[config.mk]
export PLATFORM = asap7
export DESIGN_NAME = add_seq_ctrl
export DESIGN_NICKNAME = d
export VERILOG_FILES = /design/src/rtl/sha_pkg.sv /design/src/rtl/CLA_nbit.sv /design/src/rtl/add_seq_ctrl.sv
export SDC_FILE = /design/constraint.sdc
export NUM_CORES = 1
export LEC_CHECK = 0
export BUFFER_PORTS_ARGS = -buffer_cell BUFx2_ASAP7_75t_R
export CELL_PAD_IN_SITES_DETAIL_PLACEMENT = 1
export CELL_PAD_IN_SITES_GLOBAL_PLACEMENT = 1
export CORE_MARGIN = 1.2
export CORE_UTILIZATION = 25
export CORNER = TC
export DETAILED_ROUTE_END_ITERATION = 7
export PLACE_DENSITY = 0.55
export SYNTH_ARGS = -nofsm -noshare
export SYNTH_HDL_FRONTEND = slang
export SYNTH_HIERARCHICAL = 1
export SYNTH_MINIMUM_KEEP_SIZE = 0
export SYNTH_SLANG_ARGS = --single-unit
export TNS_END_PERCENT = 10
[constraint.sdc]
# times in ps, capacitances in fF
create_clock -name i_clk -period 3720 [get_ports i_clk]
set_input_delay 372 -clock i_clk [delete_from_list [all_inputs] [get_ports i_clk]]
set_output_delay 372 -clock i_clk [all_outputs]
set_load 2 [all_outputs]
[src/rtl/sha_pkg.sv]
// sha_pkg: shared definitions for the SHA-256 datapath helpers.
//   - add_seq_state_t : FSM state encoding of the addition sequencer.
//   - AddSeqWidth     : default word width of the sequencer (32).
//   - AddSeqNumOps    : default maximum operand count per job (5).
package sha_pkg;

  localparam int unsigned AddSeqWidth  = 32;
  localparam int unsigned AddSeqNumOps = 5;

  typedef enum logic [1:0] {
    IDLE  = 2'd0,
    ACCUM = 2'd1,
    DONE  = 2'd2
  } add_seq_state_t;

endpackage

[src/rtl/CLA_nbit.sv]
// CLA_nbit: WIDTH-bit adder built from generate/propagate terms.
// Ports:
//   a_i, b_i : addends
//   c_i      : carry-in
//   sum_o    : a_i + b_i + c_i mod 2^WIDTH
//   c_o      : carry-out of the top bit
module CLA_nbit #(
  parameter int unsigned WIDTH = 32
) (
  input  logic [WIDTH-1:0] a_i,
  input  logic [WIDTH-1:0] b_i,
  input  logic             c_i,
  output logic [WIDTH-1:0] sum_o,
  output logic             c_o
);

  logic [WIDTH-1:0] gen;
  logic [WIDTH-1:0] prop;

  assign gen  = a_i & b_i;
  assign prop = a_i ^ b_i;

  always_comb begin
    logic carry;
    carry = c_i;
    sum_o = '0;
    for (int i = 0; i < WIDTH; i++) begin
      sum_o[i] = prop[i] ^ carry;
      carry    = gen[i] | (prop[i] & carry);
    end
    c_o = carry;
  end

endmodule

[src/rtl/add_seq_ctrl.sv]
// add_seq_ctrl: reduces up to NUM_OPS words to one sum mod 2^WIDTH by time-sharing a
// single CLA_nbit adder, one addition per cycle.
// Ports:
//   i_clk, i_rst          : clock, synchronous active-high reset
//   i_valid / o_ready     : job handshake; i_ops packed operands, i_nops operand count
//   o_valid / i_ready     : result handshake; o_result is the accumulated sum
//   o_carry_cnt           : carry-outs seen during the job (only with ADD_SEQ_CARRY_CNT_EN)
// Optional feature macro: ADD_SEQ_CARRY_CNT_EN
module add_seq_ctrl
  import sha_pkg::*;
#(
  parameter int unsigned WIDTH   = AddSeqWidth,
  parameter int unsigned NUM_OPS = AddSeqNumOps,
  parameter int unsigned CNT_W   = $clog2(NUM_OPS + 1)
) (
  input  logic                     i_clk,
  input  logic                     i_rst,
  input  logic                     i_valid,
  output logic                     o_ready,
  input  logic [NUM_OPS*WIDTH-1:0] i_ops,
  input  logic [CNT_W-1:0]         i_nops,
  output logic                     o_valid,
  input  logic                     i_ready,
  output logic [WIDTH-1:0]         o_result
`ifdef ADD_SEQ_CARRY_CNT_EN
  ,
  output logic [CNT_W-1:0]         o_carry_cnt
`endif
);

  localparam logic [CNT_W-1:0] NumOpsCnt = CNT_W'(NUM_OPS);
  localparam logic [CNT_W-1:0] CntOne    = CNT_W'(1);
  localparam logic [CNT_W-1:0] CntTwo    = CNT_W'(2);

  add_seq_state_t   state_q, state_d;
  logic [WIDTH-1:0] ops_q [NUM_OPS];
  logic [CNT_W-1:0] n_q, n_d;
  logic [CNT_W-1:0] idx_q, idx_d;
  logic [WIDTH-1:0] acc_q, acc_d;
  logic [CNT_W-1:0] n_in;
  logic [WIDTH-1:0] op_sel;
  logic [WIDTH-1:0] sum;
  logic             accept;

  assign accept = i_valid && (state_q == IDLE);
  // Counts above NUM_OPS are clamped rather than rejected.
  assign n_in   = (i_nops > NumOpsCnt) ? NumOpsCnt : i_nops;

  // Operand mux feeding the shared adder.
  always_comb begin
    op_sel = '0;
    for (int k = 0; k < NUM_OPS; k++) begin
      if (idx_q == CNT_W'(k)) op_sel = ops_q[k];
    end
  end

`ifdef ADD_SEQ_CARRY_CNT_EN
  logic             adder_co;
  logic [CNT_W-1:0] cnt_q, cnt_d;

  CLA_nbit #(
    .WIDTH (WIDTH)
  ) u_cla (
    .a_i   (acc_q),
    .b_i   (op_sel),
    .c_i   (1'b0),
    .sum_o (sum),
    .c_o   (adder_co)
  );

  always_comb begin
    cnt_d = cnt_q;
    if (accept) begin
      cnt_d = '0;
    end else if (state_q == ACCUM && adder_co) begin
      cnt_d = cnt_q + CntOne;
    end
  end

  always_ff @(posedge i_clk) begin
    if (i_rst) cnt_q <= '0;
    else       cnt_q <= cnt_d;
  end

  assign o_carry_cnt = cnt_q;
`else
  logic unused_carry;

  CLA_nbit #(
    .WIDTH (WIDTH)
  ) u_cla (
    .a_i   (acc_q),
    .b_i   (op_sel),
    .c_i   (1'b0),
    .sum_o (sum),
    .c_o   (unused_carry)
  );
`endif

  always_comb begin
    state_d = state_q;
    n_d     = n_q;
    idx_d   = idx_q;
    acc_d   = acc_q;
    unique case (state_q)
      IDLE: begin
        if (i_valid) begin
          n_d     = n_in;
          idx_d   = CntOne;
          acc_d   = (n_in == '0) ? '0 : i_ops[WIDTH-1:0];
          state_d = (n_in >= CntTwo) ? ACCUM : DONE;
        end
      end
      ACCUM: begin
        acc_d = sum;
        idx_d = idx_q + CntOne;
        if (idx_q == n_q - CntOne) state_d = DONE;
      end
      DONE: begin
        if (i_ready) state_d = IDLE;
      end
      default: state_d = IDLE;
    endcase
  end

  always_ff @(posedge i_clk) begin
    if (i_rst) begin
      state_q <= IDLE;
      n_q     <= '0;
      idx_q   <= '0;
      acc_q   <= '0;
    end else begin
      state_q <= state_d;
      n_q     <= n_d;
      idx_q   <= idx_d;
      acc_q   <= acc_d;
    end
  end

  // Operand buffer only captures on accept; later i_ops changes are ignored.
  always_ff @(posedge i_clk) begin
    if (accept) begin
      for (int k = 0; k < NUM_OPS; k++) begin
        ops_q[k] <= i_ops[k*WIDTH +: WIDTH];
      end
    end
  end

  assign o_ready  = (state_q == IDLE);
  assign o_valid  = (state_q == DONE);
  assign o_result = acc_q;

endmodule

==> reports/metrics.yaml, run 1 <==
start_kind: "register"
instances_no_fill: 1390
vias: 9612
vdd_drop_max_mv: 0.378
die_x_um: 26.0
setup_viol: 0
fin_crit_sh: 0.474
ioPinCount: 201
drive_gt1_frac: 0.371
syn_inst: 1049
critPathKind: "reg2reg"
wl_mm: 3.81
power_density_nw_per_um2: 1460
critPathRequiredTime_ps: 3785
r2r-end: "o_result[31]"
io_buffers: 200
die_area_um2: 674
slew-limit-headroom: 0.121
min_path_cells: 2
syn_nets: 1248
final.setup.tns_ps: 0
routabilityCongestion: 0.536
grt_overflow: 0
endpoint_kind: "register"
hold_start: "ops_q[0][92]"
cts-htree-levels: 4
worst_hold_path_type: "reg2reg"
clkLatencyLatePin_ps: 83
cts_resized: 0
drc: 0
r2r_cells: 71
slowest_stage: "DFFHQNx1"
clock_skew_ps: 8.42
dp_hpwl_mm: 2.82
worstHoldEndpoint: "ops_q[0][92]"
rsz0062_at_grt: "no"
core_area_um2: 545
worst-path-max-fanout: 32
drt-initial-drc-count: 297
clock.fmax_mhz: 567
max_cap_viol_count: 0
status: "finished clean"
maxSlewViolCount: 0
cp.arrival_ps: 1829
cts_hold_buf: 0
cts_buffers: 17
fin_util: 0.295
worst_pin_slew_ps: 281
path_clk_slew_ps: 19
holdWs_ps: 64.9
postCtsSetupRepairBufs: 0
root_buffer: "BUFx8"
grt_max_degree: 111
grt_use_total: 0.0688
cts_tree: "built"
final_antenna_net_count: 0
period_needed_ps: 1764
grt_pass1_vias: 9147
reg2reg_slack_ps: 1956
syn_avg_cell_area_um2: 0.132
dp.cells: 1357
wire_per_inst_um: 2.74
synth_area_um2: 139
layout_commonest_cell: "AO21x1"
insertedDiodeCount: 0
reg2reg_from: "idx_q[2]"
rows: 86
yosys_warnings: 34
cpPeakStageDelay_ps: 113
grt_pass1_wl_mm: 5.58
clockBufferDepth: 2
hold_violations: 0
initial_utilization: 0.254
syn2layout_area_growth_pct: 16.0
fp.dieH_um: 26.0
cts.sink_count: 200
final_cell_mix: "206 x AO21x1, 201 x BUFx2, 199 x DFFHQNx1"
nNetsFinal: 1404
vias_per_cell: 6.92
p_leak_nw: 132
first_pass_iters: 4
stage by stage:
| stage | instance area [um^2] | total power [mW] | setup WS [ps] |
|---|---|---|---|
| 2_1_floorplan | 139 | 0.156 | 2071 |
| 3_3_place_gp | 152 | 0.167 | 1951 |
| 3_5_place_dp | 152 | 0.167 | 1939 |
| 4_1_cts | 161 | 0.236 | 1928 |
| 5_1_grt | 161 | 0.242 | 1867 |
| 6_report | 161 | 0.234 | 1956 |
cell type report:
type,instances,area (um^2)
flip-flops and latches,200,58.3
clock buffers,24,7.13
multi-input cells,637,65.6
well taps,172,5.02
repair buffers,212,16.1
tie cells,1,0.0437
fillers,2911,384
inverters,136,7.81
clock inverters,8,1.04
metal layers:
metal / up-vias / part of all wire / wire, um / track usage
M1: 3708 / - / - / -
M7: - / 0 / 0 / 0
M4: 127 / 0.077 / 293 / 0.0289
M5: 0 / 0.060 / 227 / 0.0291
M3: 445 / 0.40 / 1540 / 0.114
M2: 5332 / 0.46 / 1750 / 0.170
M6: 0 / 0 / 0 / 0
critical path: cells and delay by family, from the launching register on:
kind	cells	cell delay, ps
AO/OA/AOI/OAI	4	104
adder cells (fa/ha/maj)	32	1004
buffers and inverters	34	485
flip-flops	1	113
AND/OR/NAND/NOR	1	28
state kept, by name, indices dropped and copies added, names as in the netlist:
signal    cells
state_q       2
n_q           3
o_result     32
idx_q         3
ops_q       160
worst max-delay path by stage:
stage | start | to | slack [ps]
6_report | idx_q[2] | o_result[31] | 1956
3_3_place_gp | idx_q[2] | o_result[31] | 1951
4_1_cts | idx_q[2] | o_result[31] | 1928
5_1_grt | idx_q[2] | o_result[31] | 1867
3_5_place_dp | idx_q[2] | o_result[31] | 1939
2_1_floorplan | idx_q[0] | o_result[31] | 2071
power breakdown:
| group | switching [mW] | internal, mW |
|---|---|---|
| Sequential | 0.00916 | 0.0840 |
| Combinational | 0.0377 | 0.0336 |
| Clock | 0.0277 | 0.0421 |
Power figures use the tool's default switching activity.
==> inputs of run 2 (changes only) <==
ABC_AREA = 1   (was default)
clock period = 1650 ps   (was 3720 ps; I/O delays follow)
==> run 2 against run 1 <==
Effect of this change: the flow now finishes with violations (slew limit); via count is 2.7% lower; critical endpoint unchanged; area after synthesis is 2.1% higher; count of clock-buffer cells in the layout is 2 lower; cell count is 3.4% higher; global-route usage is 0.64 points lower; design area is 2.3% higher; first-iteration DRC count is 20% lower.
==> reports/metrics.yaml, run 2 <==
status: "finished with violations"
violations: "slew limit"
grt_max_degree: 110  # -0.90%
power_density_nw_per_um2: 5190  # +260%
worst-path-max-fanout: 5  # -84%
drive_gt1_frac: 0.339  # -0.0322
io_buffers: 200  # unchanged
clock_skew_ps: 10.9  # +2.45 ps
grt_pass1_vias: 9497  # +3.8%
yosys_warnings: 34  # unchanged
total_power_mw: 0.856  # +270%
critPathKind: "reg2reg"
die_area_um2: 687  # +1.9%
fin_crit_sh: 0.994  # +0.520
routabilityCongestion: 0.528  # -1.4%
critPathRequiredTime_ps: 1723  # -2062 ps
nNetsFinal: 1449  # +3.2%
dr_wl_m3_mm: 1.59  # +3.1%
regMostFlops: "ops_q"
first_pass_iters: 3  # -1
holdWs_ps: 72.2  # +7.25 ps
slew-limit-headroom: -0.0123  # -0.134
clock.fmax_mhz: 610  # +7.6%
drt-m2-wl_mm: 1.47  # -16%
instances_no_fill: 1437  # +3.4%
period_needed_ps: 1640  # -124 ps
wire_per_inst_um: 2.39  # -13%
syn_inst: 1084  # +3.3%
initial_utilization: 0.254  # -0.000507
fp.dieH_um: 26.2  # +0.96%
wl_mm: 3.43  # -10%
endpoint_kind: "register"
fin_util: 0.295  # about the same
dpl_cell_area_um2: 156  # +2.3%
path_clk_slew_ps: 15  # -3 ps
final.setup.tns_ps: 0  # unchanged
drc: 0  # unchanged
pre_cts_ws_ps: -2.14  # -1942 ps
routed-wl-m4_um: 217  # -26%
syn_avg_cell_area_um2: 0.131  # -1.2%
cpPeakStageDelay_ps: 67  # -46 ps
nFillCells: 3033  # +4.2%
vias: 9356  # -2.7%
seq_power_share: 0.381  # -0.017
maxSlewViolCount: 17  # +17
setup_ws_ps: 10.4  # -1946 ps
insertedDiodeCount: 0  # unchanged
swShare: 0.374  # +0.0556
grt_overflow: 0  # unchanged
vdd_drop_max_mv: 0.965  # +160%
ioPinCount: 201  # unchanged
cts_buffers: 17  # unchanged
root_buffer: "BUFx8"
start_kind: "register"
clockBufferDepth: 2  # unchanged
slowest_stage: "DFFHQNx1"
p_switching_mw: 0.320  # +330%
clkLatencyLatePin_ps: 87  # +4 ps
rsz0062_at_grt: "yes"
worst_pin_slew_ps: 324  # +42.8 ps
p_comb_frac: 0.433  # +0.128
largest_reg_flops: 160  # unchanged
cts.sink_count: 200  # unchanged
syn_nets: 1283  # +2.8%
hold_violations: 0  # unchanged
p_int_mw: 0.536  # +240%
max_cap_viol_count: 0  # unchanged
dp.cells: 1405  # +3.5%
core_area_um2: 558  # +2.3%
grt_use_total: 0.0624  # -0.00638
grt_pass1_wl_mm: 5.21  # -6.6%
die_x_um: 26.2  # +0.96%
rows: 87  # +1.2%
setup_viol: 0  # unchanged
syn2layout_area_growth_pct: 16.3
pwr-share-clk: 0.186  # -0.112
cts_tree: "built"
final_antenna_net_count: 0  # unchanged
stdcell_area_um2: 165  # +2.3%
vias_per_cell: 6.51  # -5.8%
cp.arrival_ps: 1713  # -116 ps
cts-htree-levels: 4  # unchanged
cts_hold_buf: 0  # unchanged
p_leak_nw: 136  # +2.4%
synth_area_um2: 142  # +2.1%
worst_hold_path_type: "reg2reg"
drt-initial-drc-count: 237  # -20%
final_cell_mix: "200 x DFFHQNx1, 200 x BUFx2, 168 x NOR2x1"
dp_hpwl_mm: 2.45  # -13%
## run 2: cell types whose count changed in the layout (fill, tap and decap cells not counted), moves of 13 or more
cell,change
OAI22x1,+32
AO221x1,-13
OAI21x1,+18
OR2x2,-22
NOR2x1,+34
NAND2x1,-16
AO32x1,-14
AO21x1,-40
OR3x1,+32
INVx1,+38
## run 2: layer usage
metal,up-vias,track usage,part of all wire
M7,-,0,0
M6,0,0,0
M5,0,0.0235,0.047
M4,148,0.0231,0.063
M3,341,0.119,0.46
M2,5107,0.141,0.43
M1,3760,-,-
## run 2: what timing repair did
item,in CTS,in global routing
setup buffers,0,0
gates cloned,0,0
resized for setup,1,1
pin swaps,2,0
endpoints found under the setup margin,1,2
## run 2: power by group through the flow
stage	Combinational (mW)	Clock [mW]	Sequential [mW]
floorplan	0.338	0	0.324
global placement	0.370	0	0.332
detailed placement	0.372	0	0.332
CTS	0.374	0.163	0.327
global route	0.394	0.167	0.331
finish	0.371	0.159	0.326
## run 2: worst paths after layout
kind           startpoint           end  slack (ps)  cells past startpoint
max              idx_q[0]  o_result[31]          10                     71
min          ops_q[0][74]  ops_q[0][74]          72                      2
max reg2reg      idx_q[0]  o_result[31]          10                     71
min reg2reg  ops_q[0][74]  ops_q[0][74]          72                      2
## run 2: layout make-up
class                      instances  area (um^2)  area share
clock inverter                    10         1.90      0.0115
timing repair buffer             221         16.8       0.102
tap                              174         5.07      0.0308
multi-input combinational        635         66.3       0.402
inverter                         174         9.48      0.0575
tie                                1       0.0437    0.000265
sequential                       200         58.3       0.354
clock buffer                      22         6.94      0.0421
## run 2: worst max-delay path: cells and delay by family (launching register included)
family,cells,cell delay (ps)
AOI/OAI and AO/OA,3,70
adders and majority gates,32,988
buffers and inverters,34,441
DFF,1,67
and+or+nand+nor,2,56
==> inputs of run 3 (changes only) <==
REMOVE_ABC_BUFFERS = 1   (was default)
SLEW_MARGIN = 20   (was default)
==> run 3 against run 2 <==
Effect of this change: the run now ends clean; global-route usage about the same; die area did not move; sequential power is essentially flat; critical endpoint unchanged; largest cell class unchanged.
==> reports/metrics.yaml, run 3 (synthesis gave the netlist of run 2 again) <==
syn2layout_area_growth_pct: 16.5
max_cap_viol_count: 0  # unchanged
clkLatencyLatePin_ps: 87  # about the same
rows: 87  # unchanged
fin_util: 0.296  # +0.000653
clockBufferDepth: 2  # unchanged
stdcell_area_um2: 165  # +0.22%
nNetsFinal: 1452  # +0.21%
first_pass_iters: 3  # unchanged
status: "finished clean"
hold_violations: 0  # unchanged
critPathKind: "reg2reg"
cts.sink_count: 200  # unchanged
drive_gt1_frac: 0.343  # +0.00394
slew-limit-headroom: 0.339  # +0.351
vdd_drop_max_mv: 1.14  # +18%
dp.cells: 1405  # unchanged
vias: 9374  # +0.19%
fin_crit_sh: 1.00  # +0.00594
die_x_um: 26.2  # unchanged
total_power_mw: 0.848  # -0.85%
cp.arrival_ps: 1721  # +8 ps
dp_hpwl_mm: 2.47  # +0.64%
drc: 0  # unchanged
cpPeakStageDelay_ps: 73  # +6 ps
critPathRequiredTime_ps: 1722  # -2 ps
p_leak_nw: 137  # +1.0%
cts_buffers: 17  # unchanged
worst_pin_slew_ps: 212  # -112 ps
path_clk_slew_ps: 15  # about the same
routabilityCongestion: 0.529  # about the same
setup_viol: 0  # unchanged
layout_commonest_cell: "BUFx2"
fp.dieH_um: 26.2  # unchanged
rsz0062_at_grt: "yes"
use_m2: 0.143  # +0.00173
holdWs_ps: 72.0  # -0.166 ps
largest_reg_flops: 160  # unchanged
final_cell_mix: "200 x BUFx2, 199 x DFFHQNx1, 168 x NOR2x1"
root_buffer: "BUFx8"
cts_tree: "built"
maxSlewViolCount: 0  # -17
grt_pass1_wl_mm: 5.24  # +0.58%
grt_max_degree: 139  # +26%
insertedDiodeCount: 0  # unchanged
power_density_nw_per_um2: 5140  # -1.1%
worst-path-max-fanout: 6  # +1
wire_per_inst_um: 2.42  # +1.4%
grt_use_m3: 0.117  # -0.00226
drt-initial-drc-count: 156  # -34%
grt_use_m4: 0.0270  # +0.00390
grt_overflow: 0  # unchanged
clock.fmax_mhz: 606  # -0.59%
slowest_stage: "DFFHQNx2"
core_area_um2: 558  # unchanged
grt_pass1_vias: 9403  # -0.99%
timing.critical_path.buf_inv: 34  # unchanged
worst_hold_path_type: "reg2reg"
clock_skew_ps: 11.6  # +0.727 ps
cpLargestDelayFamily: "adder cells"
die_area_um2: 687  # unchanged
period_needed_ps: 1649  # +9.80 ps
regMostFlops: "ops_q"
io_buffers: 200  # unchanged
grt_use_total: 0.0629  # +0.000466
dpl_cell_area_um2: 156  # +0.20%
vias_per_cell: 6.51  # about the same
instances_no_fill: 1440  # +0.21%
wl_mm: 3.48  # +1.6%
cts-htree-levels: 4  # unchanged
ioPinCount: 201  # unchanged
initial_utilization: 0.254  # unchanged
final_antenna_net_count: 0  # unchanged
top_usage_layer: "M2"
endpoint_kind: "register"
start_kind: "register"
[run 3: worst min-delay path, cell delays in order, from the launching register on]
cell and delay (ps):
DFFHQNx1 53, NOR2x1 14, AO21x1 19
[run 3: per-layer routing]
layer / wire length [um] / up-vias / part of all wire
M1: - / 3767 / -
M2: 1520 / 5112 / 0.43
M3: 1550 / 355 / 0.44
M4: 248 / 140 / 0.071
M5: 175 / 0 / 0.050
M6: 0 / 0 / 0
M7: 0 / - / 0
[run 3: path summary, 6_finish.rpt]
check	startpoint	end	slack [ps]	cells past startpoint
max reg2reg	idx_q[0]	o_result[31]	0.6	71
min	ops_q[0][85]	ops_q[0][85]	72	2
max	idx_q[0]	o_result[31]	0.6	71
min reg2reg	ops_q[0][85]	ops_q[0][85]	72	2
[run 3: final cells by class]
type	instances	area, um^2
Sequential cell	200	58.3
Tap cell	174	5.07
Tie cell	1	0.0437
Multi-Input combinational cell	635	66.3
Clock buffer	20	6.07
Inverter	174	9.51
Fill cell	2970	393
Timing Repair Buffer	224	18.0
Clock inverter	12	1.90
[run 3: timing repair]
item | CTS | global route
hold buffers | 0 | 0
setup buffers | 1 | 0
resized for setup | 0 | 3
setup endpoints to repair | 1 | 3
pin swaps | 1 | 1
[run 3: power breakdown]
group          switching, mW  total, mW  leakage, nW  internal [mW]
logic                  0.202      0.375         80.1          0.173
clock network         0.0655      0.148         11.2         0.0829
registers             0.0550      0.325         45.9          0.270
total                  0.322      0.848          137          0.526
[run 3: metrics by stage]
step | TNS, ps | setup slack (ps)
after floorplan | -219 | -115
after global placement | -9.95 | -9.95
after detailed placement | -29.3 | -29.3
after CTS | -32.6 | -32.6
after global routing | -167 | -97.8
final | 0 | 0.630
